--- config.mk ---
export PLATFORM = asap7
export DESIGN_NAME = serial_add_seq_flat
export DESIGN_NICKNAME = d
export VERILOG_FILES = /design/src/rtl/serial_add_seq_pkg.sv /design/src/rtl/serial_add_seq_if.sv /design/src/rtl/bit_adder.sv /design/src/rtl/serial_add_seq.sv /design/src/flat_wrapper.sv
export SDC_FILE = /design/constraint.sdc
export NUM_CORES = 1
export LEC_CHECK = 0
export BUFFER_PORTS_ARGS = -buffer_cell BUFx4_ASAP7_75t_R
export CAP_MARGIN = 10
export CORE_UTILIZATION = 40
export CORNER = WC
export DETAILED_ROUTE_END_ITERATION = 8
export PLACE_DENSITY = 0.74
export SLEW_MARGIN = 30
export SYNTH_ARGS = -nofsm -noshare
export SYNTH_HDL_FRONTEND = slang
export SYNTH_HIERARCHICAL = 1
export SYNTH_MINIMUM_KEEP_SIZE = 0
export SYNTH_SLANG_ARGS = --single-unit
export TNS_END_PERCENT = 5
--- constraint.sdc ---
# times in ps, capacitances in fF
create_clock -name clk -period 830 [get_ports clk]
set_input_delay 124.5 -clock clk [delete_from_list [all_inputs] [get_ports clk]]
set_output_delay 124.5 -clock clk [all_outputs]
set_load 10 [all_outputs]
--- src/rtl/serial_add_seq_pkg.sv ---
// Shared definitions for the bit-serial add/subtract sequencer and the ALU
// control that will drive it: FSM state encoding and operation select codes.
package serial_add_seq_pkg;

  typedef enum logic [1:0] {
    IDLE = 2'd0,
    RUN  = 2'd1,
    DONE = 2'd2
  } state_t;

  localparam logic OP_ADD = 1'b0;
  localparam logic OP_SUB = 1'b1;

  // Two's complement overflow: carry into the MSB differs from carry out of it.
  function automatic logic signed_ovf(input logic c_msb_in, input logic c_msb_out);
    return c_msb_in ^ c_msb_out;
  endfunction

endpackage

--- src/rtl/serial_add_seq_if.sv ---
// Start/busy/done handshake and operand/result bus of the serial adder.
interface serial_add_seq_if #(
  parameter int WIDTH = 8
);
  logic             start;
  logic             op_sub;
  logic [WIDTH-1:0] a;
  logic [WIDTH-1:0] b;
  logic             busy;
  logic             done;
  logic [WIDTH-1:0] result;
  logic             carry_out;
  logic             overflow;

  modport master (
    output start, op_sub, a, b,
    input  busy, done, result, carry_out, overflow
  );

  modport slave (
    input  start, op_sub, a, b,
    output busy, done, result, carry_out, overflow
  );
endinterface

--- src/rtl/bit_adder.sv ---
// Existing one-bit full adder used as the serial datapath.
module bit_adder (
  output logic sum,
  output logic carryout,
  input  logic in1,
  input  logic in2,
  input  logic carryin
);
  assign sum      = in1 ^ in2 ^ carryin;
  assign carryout = (in1 & in2) | (in1 & carryin) | (in2 & carryin);
endmodule

--- src/rtl/serial_add_seq.sv ---
// Bit-serial add/subtract sequencer: feeds one bit pair per cycle (LSB first)
// through a single bit_adder, keeping the carry in a flop and shifting the
// sum bits into the result register from the MSB end.
module serial_add_seq
  import serial_add_seq_pkg::*;
#(
  parameter int WIDTH = 8
) (
  input  logic            clk,
  input  logic            reset,
  serial_add_seq_if.slave bus
);

  localparam int              CNT_W    = $clog2(WIDTH);
  localparam logic [CNT_W-1:0] LAST_CNT = CNT_W'(WIDTH - 1);
  localparam logic [CNT_W-1:0] CNT_ONE  = CNT_W'(1);

  state_t           state_r;
  logic [WIDTH-1:0] a_sh_r;
  logic [WIDTH-1:0] b_sh_r;
  logic [WIDTH-1:0] result_r;
  logic [CNT_W-1:0] cnt_r;
  logic             carry_r;
  logic             carry_out_r;
  logic             overflow_r;
  logic             busy_r;
  logic             done_r;
  logic             sum_s;
  logic             cout_s;

  bit_adder u_bit_adder (
    .sum      (sum_s),
    .carryout (cout_s),
    .in1      (a_sh_r[0]),
    .in2      (b_sh_r[0]),
    .carryin  (carry_r)
  );

  // Sequencer FSM with datapath shift registers and registered handshake outputs.
  always_ff @(posedge clk) begin
    if (reset) begin
      state_r     <= IDLE;
      a_sh_r      <= {WIDTH{1'b0}};
      b_sh_r      <= {WIDTH{1'b0}};
      result_r    <= {WIDTH{1'b0}};
      cnt_r       <= {CNT_W{1'b0}};
      carry_r     <= 1'b0;
      carry_out_r <= 1'b0;
      overflow_r  <= 1'b0;
      busy_r      <= 1'b0;
      done_r      <= 1'b0;
    end else begin
      case (state_r)
        IDLE: begin
          done_r <= 1'b0;
          if (bus.start) begin
            a_sh_r   <= bus.a;
            // Subtraction is a + ~b + 1: invert b and seed the carry with 1.
            b_sh_r   <= (bus.op_sub == OP_SUB) ? ~bus.b : bus.b;
            carry_r  <= bus.op_sub;
            cnt_r    <= {CNT_W{1'b0}};
            result_r <= {WIDTH{1'b0}};
            busy_r   <= 1'b1;
            state_r  <= RUN;
          end else begin
            busy_r  <= 1'b0;
            state_r <= IDLE;
          end
        end
        RUN: begin
          result_r <= {sum_s, result_r[WIDTH-1:1]};
          a_sh_r   <= {1'b0, a_sh_r[WIDTH-1:1]};
          b_sh_r   <= {1'b0, b_sh_r[WIDTH-1:1]};
          carry_r  <= cout_s;
          cnt_r    <= cnt_r + CNT_ONE;
          if (cnt_r == LAST_CNT) begin
            // carry_r here is the carry into the MSB position.
            carry_out_r <= cout_s;
            overflow_r  <= signed_ovf(carry_r, cout_s);
            busy_r      <= 1'b0;
            done_r      <= 1'b1;
            state_r     <= DONE;
          end else begin
            busy_r  <= 1'b1;
            done_r  <= 1'b0;
            state_r <= RUN;
          end
        end
        DONE: begin
          busy_r  <= 1'b0;
          done_r  <= 1'b0;
          state_r <= IDLE;
        end
        default: begin
          busy_r  <= 1'b0;
          done_r  <= 1'b0;
          state_r <= IDLE;
        end
      endcase
    end
  end

  assign bus.busy      = busy_r;
  assign bus.done      = done_r;
  assign bus.result    = result_r;
  assign bus.carry_out = carry_out_r;
  assign bus.overflow  = overflow_r;

endmodule

--- src/flat_wrapper.sv ---
// flat-port wrapper written by rule: the top's interface ports become plain ports
module serial_add_seq_flat import serial_add_seq_pkg::*;
#(
  parameter int WIDTH = 8
)
  (clk, reset, bus_start, bus_op_sub, bus_a, bus_b, bus_busy, bus_done, bus_result, bus_carry_out, bus_overflow);
  serial_add_seq_if #(.WIDTH(WIDTH)) bus_i ();
  input  logic clk;
  input  logic reset;
  input wire logic [$bits(bus_i.start)-1:0] bus_start;
  input wire logic [$bits(bus_i.op_sub)-1:0] bus_op_sub;
  input wire logic [$bits(bus_i.a)-1:0] bus_a;
  input wire logic [$bits(bus_i.b)-1:0] bus_b;
  output wire logic [$bits(bus_i.busy)-1:0] bus_busy;
  output wire logic [$bits(bus_i.done)-1:0] bus_done;
  output wire logic [$bits(bus_i.result)-1:0] bus_result;
  output wire logic [$bits(bus_i.carry_out)-1:0] bus_carry_out;
  output wire logic [$bits(bus_i.overflow)-1:0] bus_overflow;
  assign bus_i.start = bus_start;
  assign bus_i.op_sub = bus_op_sub;
  assign bus_i.a = bus_a;
  assign bus_i.b = bus_b;
  assign bus_busy = bus_i.busy;
  assign bus_done = bus_i.done;
  assign bus_result = bus_i.result;
  assign bus_carry_out = bus_i.carry_out;
  assign bus_overflow = bus_i.overflow;
  serial_add_seq #(.WIDTH(WIDTH)) u_core (.clk(clk), .reset(reset), .bus(bus_i));
endmodule
### Yosys cells after proc, flatten, opt, wreduce, memory -nomap -nowiden

Cells that the tools add are included.
Widths: inputs -> output; s select.

* $add $sub $neg: 1
* $mul: 0
* div/mod/pow operators: 0
* order comparisons: 0
* equal/unequal tests: 3
* shift operators: 0
* multiplexer cells: 18
* bitwise logic cells: 10
* reductions and logical operators: 5

Operator list (count)
* $pmux 8 s2: 3
* $mux 8: 4
* $not 8->8: 1
* $pmux 3 s2: 1
* $mux 1: 5
* $pmux 1 s2: 2
* $pmux 2 s2: 1
* $reduce_and 2->1: 2
* $add 3x1->3 const B: 1
* $and 1x1->1: 3
* $eq 3x3->1 const B: 1
* $mux 3: 1
* $xor 1x1->1: 3
* $eq 2x1->1 const B: 1
* $logic_not 2->1: 1
* $mux 2: 1
* $ne 2x2->1 const B: 1
* $or 1x1->1: 2
* $reduce_bool 2->1: 1
* $reduce_or 2->1: 1
* $not 1->1: 1

* register bits: 34
* bits in latches: 0
* bits in writable memories: 0
* memory bits (read-only): 0
* logic and storage cells: 47
* memories: 0

### Logic depth before layout (Yosys ltp)

Gate-level depths: netlist of run 1.

* depth in word-level cells: 4
* gate-level depth with buffers: 7

### Cells and area by module

Netlist of run 1, hierarchy kept.

Modules (own cells, without submodules)
* serial_add_seq: instances 1, cells an instance 169, area each 23.372 sq um, sequential area each 9.623 sq um
* bit_adder: instances 1, cells an instance 3, area each 0.350 sq um, sequential area each 0.000 sq um

### Worst setup path before layout of run 1

No wires, ideal clock.

* path kind: input port to flip-flop
* start point: input port bus_op_sub
* end point: register u_core.b_sh_r[7]
* arrival: 312.1 ps
* required time: 801.3 ps
* setup slack: 489.2 ps
* stages on the path: 5
* path buffers: 1
* cell sequence: BUFx3 > XNOR2x2 > AND3x1 > OR4x1 > INVx1

* cells in the longest elaborated chain, start to end: 3

RTL lines
* start: declaration: line flat_wrapper.sv:11 `input wire logic [$bits(bus_i.op_sub)-1:0] bus_op_sub;`
* $mux 8: line serial_add_seq.sv:59 `b_sh_r <= (bus.op_sub == OP_SUB) ? ~bus.b : bus.b;`
* $mux 8: line serial_add_seq.sv:56 `if (bus.start) begin`
* $pmux 8 s2: line serial_add_seq.sv:53 `case (state_r)`
* end signal: assignment: line serial_add_seq.sv:44 `b_sh_r <= {WIDTH{1'b0}};`
* end signal: assignment: line serial_add_seq.sv:59
* end signal: assignment: line serial_add_seq.sv:73 `b_sh_r <= {1'b0, b_sh_r[WIDTH-1:1]};`
* end: declaration: line serial_add_seq.sv:20 `logic [WIDTH-1:0] b_sh_r;`

Every way passes these cells. The select of a mux whose other input is x is not followed.
A chain may end at the register's enable or synchronous reset.

==> run summary, run 1 <==
Hpwl dp: 267 um
Final setup vio count: 0
Crit path capture type: output port
Req. time, crit path: 706 ps
Worst-path maximum fanout: 16
Total CTS buffers: 5
Vias post-DR: 1581
CP Launch Type: flip-flop
Vias in the first global route: 1461
Cts hold-fix bufs: 0
Worst-Skew Late Latency: 75 ps
Root buf cell: BUFx2
Detailed Routing Iterations Pass 1: 4
Critical-path cell list: BUFx2 -> INVx4 -> BUFx4
Hold slack: 89.3 ps
R2R Path End: u_core/bus.result[2]
Synth cell count leaders: INVx1, DFFHQNx1, OAI22x1, AND2x2
Worst-case reg-to-reg path depth: 4
Yosys warning count: 34
Crit-path max cell delay: 86 ps
Biggest area consumer among synthesized cells: DFFHQNx1
R2r setup slk: 396 ps
Core ar.: 58.0 um2
Mean Syn Cell Area: 0.138 um2
Synth Register Bits: 33
Status: finished clean
First-pass GRT wire length: 662 um
Initial DRC Count: 91
Port Buffers: 31
Hold_sp: reset
Starting density of the core: 40.9%
Leakage power: 336 nW
GP Congestion: 0.495
Hold Fails Final Rpt: 0
Area contributors post-synth: DFFHQNx1, OAI22x1, INVx1
Cell Pwr Density: 2700 nW/um2
Syn nets: 193
Post-route DRC: 0
Worst vdd ir: 0.599 mV
Max Freq: 2060 MHz
Post-synthesis sequential area ratio: 40.6%
ANT nets after route: 0
Gr ovfl total: 0
RSZ-0062 raised after global routing: false
Period Utilization, post-route: 58.4%
Share of cells above drive strength 1: 36.9%
Fin cells: 254
Die outline area: 94.1 um2
Min-Delay Path Class: input pin to flip-flop
Vert. Die Dim: 9.70 um
Tmin final: 485 ps
Mapped cell area: 23.7 um2
Post-synth cell types: 29
# diodes: 0
Placed insts: 246
Crit path DAT: 361 ps
Worst Skew: 6.90 ps
Sink Count: 33
H-Tree Depth: 2
Top-count cell post-synth: INVx1
Clock transition at path regs: 44 ps
Clock buffer depth: 2
Buf+Inv Stages, Crit Path: 3
Setup ws final: 345 ps
Worst hold path depth: 2
Place WS: 381 ps
Vias per inst: 6.22
Relative slew slack: 38.0%
CP top delay family: buffers and inverters
Post-Synthesis Cells: 172
R2r startpoint: u_core/state_r[1]
Worst-Margin Slew: 198 ps
CTS tree: built
Routed WL per cell: 1.52 um
Hold endpoint: u_core/cnt_r[0]
Top-area cell type share of the netlist area: 40.6%
Tot GR Track Use: 5.41%
Layout area overhead: 16.4%
Top FF cell, synth: DFFHQNx1
Max-Cap Viols: 0
Top Ports: 32
Final setup TNS: 0 ps
Post_cts resized: 0
Drt total wl: 387 um
Slowest CP cell: BUFx2
Final Max Slew Viols: 0
Setup CP Type: flip-flop to output port
Nets: 218
Post-CTS Setup Bufs: 0
Largest net degree at the start of global routing: 24
# rows: 28
Die X: 9.70 um
Post-synth ARST share: 0%
stage by stage:
stage	utilization (%)	instance area, um2	power, mW
floorplan	-	23.7	0.0538
global placement	46.5	27.0	0.0562
detailed placement	46.6	27.0	0.0563
CTS	47.6	27.6	0.0752
global route	47.6	27.6	0.0773
finish	47.6	27.6	0.0746
sequential cells by signal, indices dropped and copies added (netlist names):
register / flops
u_core/bus.result: 8
u_core/bus.done: 1
u_core/cnt_r: 3
u_core/state_r: 2
u_core/carry_r: 1
u_core/b_sh_r: 8
u_core/a_sh_r: 8
u_core/bus.carry_out: 1
u_core/bus.overflow: 1
final cells by class:
type	count	area, um2
fillers	282	30.4
multi-input cells	88	10.8
flip-flops and latches	33	9.64
repair buffers	32	3.24
inverters	37	1.72
well taps	56	1.63
clock buffers	8	0.627
worst register-to-register path: stages (launching register included):
cell,delay [ps]
DFFHQNx2,158
INVx1,55
AO21x1,99
AO32x1,70
AND2x2,31
where the power goes:
group | internal, mW | switching [mW]
sequential | 0.0393 | 0.00118
combinational | 0.00695 | 0.00702
clock | 0.00831 | 0.0115
routing by layer:
metal,global-route usage [%],vias up,share of wire (%),wire [um]
M7,0,-,0,0
M3,8.65,104,42,161
M2,12.9,830,43,165
M5,2.64,0,4.9,19
M1,-,632,-,-
M4,2.66,15,11,42
M6,0,0,0,0
layout by cell type (no fill, tap or decap), types with 7 or more instances in the layout:
cell type and n:
AND2x2 11, AO221x1 8, AO22x1 7, AO32x1 8, BUFx2 8, BUFx4 31, DFFHQNx1 32, INVx1 34
OAI22x1 15, XOR2x2 8
how the worst max path moves through the flow:
stage | start | slack (ps) | end | cells after the start
6_report | u_core/state_r[0] | 345 | bus_busy | 3
5_1_grt | u_core/state_r[0] | 326 | bus_busy | 3
4_1_cts | u_core/state_r[0] | 342 | bus_busy | 3
3_5_place_dp | reset | 381 | u_core/b_sh_r[2] | 4
3_3_place_gp | u_core/state_r[1] | 367 | u_core/bus.result[0] | 4
2_1_floorplan | bus_op_sub | 489 | u_core/b_sh_r[7] | 5
logic make-up after synthesis:
group,Yosys count,synth area share [%]
flops,33,40.6
compound gates,50,27.4
buf+inv,51,14.1
simple gates,28,11.1
xor+xnor,9,6.08
fa+ha+maj,1,0.860
Note: power is estimated with default switching activity, not from simulation.
==> run 2, diff against run 1 <==
==> constraint.sdc (replaced) <==
# times in ps, capacitances in fF
create_clock -name clk -period 500 [get_ports clk]
set_input_delay 75 -clock clk [delete_from_list [all_inputs] [get_ports clk]]
set_output_delay 75 -clock clk [all_outputs]
set_load 10 [all_outputs]
==> run summary, run 2 (synthesized netlist as in run 1, its figures left out) <==
Die outline area: 94.1 um2 (unchanged)
Final Max Slew Viols: 0 (unchanged)
Crit path capture type: output port
Final Util: 47.9% (+0.23 points)
Status: finished clean
Worst hold path depth: 2 (unchanged)
Vias in the first global route: 1438 (-1.6%)
Total CTS buffers: 5 (unchanged)
GP Congestion: 0.486 (-1.9%)
Vias per inst: 6.02 (-3.2%)
ANT nets after route: 0 (unchanged)
H-Tree Depth: 2 (unchanged)
Root buf cell: BUFx2
R2R Path End: u_core/bus.result[3]
M3 wire len: 159 um (-1.2%)
R2r setup slk: 123 ps (-273 ps)
Nets: 220 (+0.92%)
Detailed Routing Iterations Pass 1: 6 (+2)
Critical path origin: u_core/state_r[0]
Drt total wl: 371 um (-4.1%)
# rows: 28 (unchanged)
Hpwl dp: 270 um (+1.1%)
Worst-path maximum fanout: 12 (-4)
Largest net degree at the start of global routing: 23 (-4.2%)
Worst-Skew Late Latency: 76 ps (about the same)
First-pass GRT wire length: 645 um (-2.6%)
Hold Fails Final Rpt: 0 (unchanged)
Post-route DRC: 0 (unchanged)
Gr ovfl total: 0 (unchanged)
Routed WL per cell: 1.45 um (-4.9%)
Clock buffer depth: 2 (unchanged)
Post_cts resized: 0 (unchanged)
Hold endpoint: u_core/cnt_r[0]
Slowest CP cell: DFFHQNx1
Initial DRC Count: 55 (-40%)
Req. time, crit path: 425 ps (-281 ps)
Core ar.: 58.0 um2 (unchanged)
Crit path DAT: 342 ps (-19 ps)
M4 wire len: 29 um (-31%)
Most frequent cells in the layout: INVx1, DFFHQNx1, BUFx4
Relative slew slack: 50.6% (+13 points)
Starting density of the core: 40.9% (unchanged)
Setup CP Type: flip-flop to output port
CTS tree: built
M2 wire length: 164 um (-0.61%)
Design Area, Final: 27.7 um2 (+0.48%)
Worst-Margin Slew: 158 ps (-40.4 ps)
CP Launch Type: flip-flop
Clock transition at path regs: 48 ps (+4 ps)
Die X: 9.70 um (unchanged)
Final setup vio count: 0 (unchanged)
Cts hold-fix bufs: 0 (unchanged)
Max Freq: 2400 MHz
Share of cells above drive strength 1: 37.0% (+0.13 points)
Cell Pwr Density: 4460 nW/um2 (+65%)
Min-Delay Path Class: input pin to flip-flop
Worst-case reg-to-reg path depth: 3 (-1)
Tot GR Track Use: 5.29% (-0.12 points)
Vias post-DR: 1542 (-2.5%)
# diodes: 0 (unchanged)
Final setup TNS: 0 ps (unchanged)
Placement Cell Area: 27.1 um2 (+0.49%)
Critical-path cell list: INVx4 -> BUFx4
Period Utilization, post-route: 83.3%
Max-Cap Viols: 0 (unchanged)
Top Ports: 32 (unchanged)
Layout area overhead: 17.0%
Port Buffers: 31 (unchanged)
Tmin final: 417 ps
Worst vdd ir: 1.23 mV (+110%)
Sink Count: 33 (unchanged)
Worst Skew: 7.60 ps (+0.701 ps)
RSZ-0062 raised after global routing: false
Leakage power: 338 nW (+0.64%)
Vert. Die Dim: 9.70 um (unchanged)
Crit-path max cell delay: 145 ps (+60 ps)
Hold_sp: reset
Post-CTS Setup Bufs: 0 (unchanged)
R2r startpoint: u_core/state_r[0]
Commonest non-fill, non-tap cell in the layout: INVx1
-- run 2: cell count changes in the layout (fill, tap and decap cells not counted) --
| cell | previous run | this run |
|---|---|---|
| BUFx2 | 8 | 9 |
| DFFHQNx1 | 32 | 33 |
| DFFHQNx2 | 1 | 0 |
| INVx3 | 2 | 3 |
-- run 2: area by class of cell --
class,instances,area (um2)
Clock buffer,7,0.554
Clock inverter,1,0.0729
Fill cell,300,30.2
Inverter,37,1.72
Multi-Input combinational cell,88,10.8
Sequential cell,33,9.62
Tap cell,56,1.63
Timing Repair Buffer,34,3.38
-- run 2: worst max-delay path: cells and delay by family, from the launching register on --
family   cells  cell delay [ps]
buf+inv      2              117
flops        1              145
-- run 2: per-layer routing --
metal | global-route usage, % | part of all wire (%) | vias up
M5 | 2.77 | 4.9 | 0
M7 | 0 | 0 | -
M6 | 0 | 0 | 0
M3 | 8.69 | 43 | 76
M4 | 2.07 | 7.8 | 17
M1 | - | - | 636
M2 | 12.7 | 44 | 813
-- run 2: worst max path at each step --
stage | endpoint | cells after the start
2_1_floorplan | u_core/bus.carry_out | 6
3_3_place_gp | u_core/bus.result[0] | 3
3_5_place_dp | u_core/bus.result[3] | 3
4_1_cts | bus_busy | 2
5_1_grt | bus_busy | 2
6_report | bus_busy | 2
-- run 2: stage by stage --
stage	setup slack, ps	hold WS [ps]	instances	power, mW
after global placement	136	103	248	0.0931
after floorplan	169	85.1	172	0.0891
final	83.4	35.6	256	0.124
after detailed placement	131	103	248	0.0932
after global routing	67.8	32.2	256	0.127
after CTS	81.7	34.5	256	0.124
-- run 2: power by group --
group	switching, mW	internal, mW
combinational	0.0111	0.0116
clock	0.0201	0.0130
sequential	0.00240	0.0652
==> run 3, diff against run 2 <==
--- a/config.mk
+++ b/config.mk
@@ -5,12 +5,13 @@
 export SDC_FILE = /design/constraint.sdc
 export NUM_CORES = 1
 export LEC_CHECK = 0
+export ABC_AREA = 1
 export BUFFER_PORTS_ARGS = -buffer_cell BUFx4_ASAP7_75t_R
 export CAP_MARGIN = 10
 export CORE_UTILIZATION = 40
 export CORNER = WC
 export DETAILED_ROUTE_END_ITERATION = 8
-export PLACE_DENSITY = 0.74
+export PLACE_DENSITY = 0.75
 export SLEW_MARGIN = 30
 export SYNTH_ARGS = -nofsm -noshare
 export SYNTH_HDL_FRONTEND = slang
==> constraint.sdc (replaced) <==
# times in ps, capacitances in fF
create_clock -name clk -period 340 [get_ports clk]
set_input_delay 51 -clock clk [delete_from_list [all_inputs] [get_ports clk]]
set_output_delay 51 -clock clk [all_outputs]
set_load 10 [all_outputs]
==> run summary, run 3 <==
Status: finished clean
Period Utilization, post-route: 95.9%
Worst-path maximum fanout: 21 (+9)
Post-Synthesis Cells: 206 (+20%)
Setup CP Type: flip-flop to flip-flop
Vias post-DR: 1684 (+9.2%)
Final Max Slew Viols: 0 (unchanged)
Root buf cell: BUFx2
Area occupied by multi-input gates: 14.6 um2 (+36%)
Hold endpoint: u_core/a_sh_r[2]
Worst vdd ir: 1.52 mV (+24%)
Nets: 264 (+20%)
Drt total wl: 418 um (+13%)
Hpwl dp: 310 um (+15%)
Relative slew slack: 56.2% (+5.5 points)
Req. time, crit path: 395 ps (-30 ps)
Hold_sp: reset
Placement Cell Area: 32.0 um2 (+18%)
Top FF cell, synth: DFFHQNx1
Max Freq: 3070 MHz
Tmin final: 326 ps
Clock transition at path regs: 52 ps (+4 ps)
R2r startpoint: u_core/state_r[1]
R2R Path End: u_core/bus.result[6]
Worst-case reg-to-reg path depth: 5 (+2)
Die outline area: 106 um2 (+13%)
Worst Skew: 8.39 ps (+0.791 ps)
Layout area overhead: 19.4%
Final setup TNS: 0 ps (unchanged)
Gr ovfl total: 0 (unchanged)
Register Area: 9.65 um2 (+0.30%)
Most frequent cells in the layout: INVx1, AOI21x1, DFFHQNx1
Top Ports: 32 (unchanged)
# diodes: 0 (unchanged)
Share of cells above drive strength 1: 27.9% (-9.1 points)
Worst-Skew Late Latency: 76 ps (about the same)
Final setup vio count: 0 (unchanged)
Max-Cap Viols: 0 (unchanged)
Post-synth cell types: 26 (-10%)
RSZ-0062 raised after global routing: false
Hold Fails Final Rpt: 0 (unchanged)
Area contributors post-synth: DFFHQNx1, AOI21x1, NOR3x1
Port Buffers: 31 (unchanged)
Synth Register Bits: 33 (unchanged)
Design Area, Final: 32.9 um2 (+19%)
Worst-Margin Slew: 140 ps (-17.7 ps)
Sink Count: 33 (unchanged)
Cell Pwr Density: 6030 nW/um2 (+35%)
Post-synthesis sequential area ratio: 34.9% (-5.6 points)
H-Tree Depth: 2 (unchanged)
First-pass GRT wire length: 736 um (+14%)
Synth cell count leaders: AOI21x1, INVx1, DFFHQNx1, NAND2x1, NOR3x1
Post-synth ARST share: 0% (unchanged)
Crit path DAT: 381 ps (+39 ps)
Mean Syn Cell Area: 0.134 um2 (-3.0%)
Die X: 10.3 um (+6.2%)
Total CTS buffers: 5 (unchanged)
GP Congestion: 0.486 (about the same)
Cts hold-fix bufs: 0 (unchanged)
Vert. Die Dim: 10.3 um (+6.2%)
Initial DRC Count: 10 (-82%)
Crit path capture type: flip-flop
Yosys warning count: 34 (unchanged)
Starting density of the core: 41.2% (+0.26 points)
Vias per inst: 5.54 (-8.0%)
Worst hold path depth: 2 (unchanged)
Final Util: 49.2% (+1.3 points)
Core ar.: 66.9 um2 (+15%)
# rows: 30 (+7.1%)
Largest net degree at the start of global routing: 22 (-4.3%)
Detailed Routing Iterations Pass 1: 2 (-4)
# fillers: 364 (+21%)
Vias in the first global route: 1675 (+16%)
Place WS: 18.7 ps (-112 ps)
CP Launch Type: flip-flop
CTS tree: built
Min-Delay Path Class: input pin to flip-flop
Post-route DRC: 0 (unchanged)
Leakage power: 383 nW (+13%)
Mapped cell area: 27.6 um2 (+16%)
Biggest area consumer among synthesized cells: DFFHQNx1
Setup ws final: 14.0 ps (-69.4 ps)
Top-area cell type share of the netlist area: 34.9% (-5.6 points)
Routed WL per cell: 1.38 um (-5.1%)
R2r setup slk: 14 ps (-109 ps)
Tot GR Track Use: 5.26% (-0.034 points)
Syn nets: 227 (+18%)
ANT nets after route: 0 (unchanged)
Clock buffer depth: 2 (unchanged)
[run 3: final cells by class]
cell class,instances,area share (%)
multi-input cells,121,44.4
flip-flops and latches,33,29.3
repair buffers,42,12.5
inverters,40,5.94
well taps,60,5.32
clock buffers,8,2.44
[run 3: cell families (layout without fill, tap and decap cells)]
logic type | Yosys count | after routing | share of synthesized area (%)
AND/OR/NAND/NOR | 56 | 56 | 22.7
AO/OA/AOI/OAI | 55 | 55 | 24.4
buffers and inverters | 52 | 90 | 12.0
flip-flops | 33 | 33 | 34.9
XOR/XNOR | 9 | 9 | 5.24
adder cells (fa/ha/maj) | 1 | 1 | 0.741
[run 3: where the power goes]
group	leakage [nW]	internal, mW	switching, mW
sequential	88.0	0.0950	0.00308
combinational	283	0.0168	0.0229
clock	12.7	0.0297	0.0307
total	383	0.141	0.0566
[run 3: per-layer routing]
layer	part of all wire (%)	wire (um)	up-vias	track usage, %
M4	6.0	25	22	2.13
M6	0	0	0	0
M7	0	0	-	0
M3	47	195	55	9.60
M1	-	-	721	-
M2	42	176	886	11.9
M5	4.8	20	0	2.14
[run 3: metrics by stage]
stage	instances	total power [mW]	hold slack (ps)
after global placement	295	0.142	92.8
after global routing	304	0.204	7.04
after CTS	303	0.199	10.4
after detailed placement	295	0.142	91.9
after floorplan	206	0.135	63.7
final	304	0.198	10.6
[run 3: how the worst max path moves through the flow]
stage | from | end | slack (ps) | cells after the start
finish | u_core/state_r[1] | u_core/bus.result[6] | 14 | 5
global route | u_core/state_r[1] | u_core/bus.result[6] | 4 | 5
CTS | u_core/state_r[0] | bus_busy | 3 | 2
detailed placement | u_core/state_r[1] | u_core/bus.result[6] | 19 | 5
global placement | u_core/state_r[1] | u_core/bus.result[6] | 22 | 5
floorplan | u_core/state_r[0] | u_core/bus.result[6] | 3 | 6
[run 3: what timing repair did]
action	4_1_cts	5_1_grt
setup buffers	0	1
gates resized for setup	0	2
setup endpoints to repair	0	4
[run 3: worst max-delay path, cell delays in order (launching register included)]
cell and delay (ps):
DFFHQNx2 130, BUFx2 48, OAI21x1 18, BUFx6f 56, AOI22x1 32, NOR2x2 17
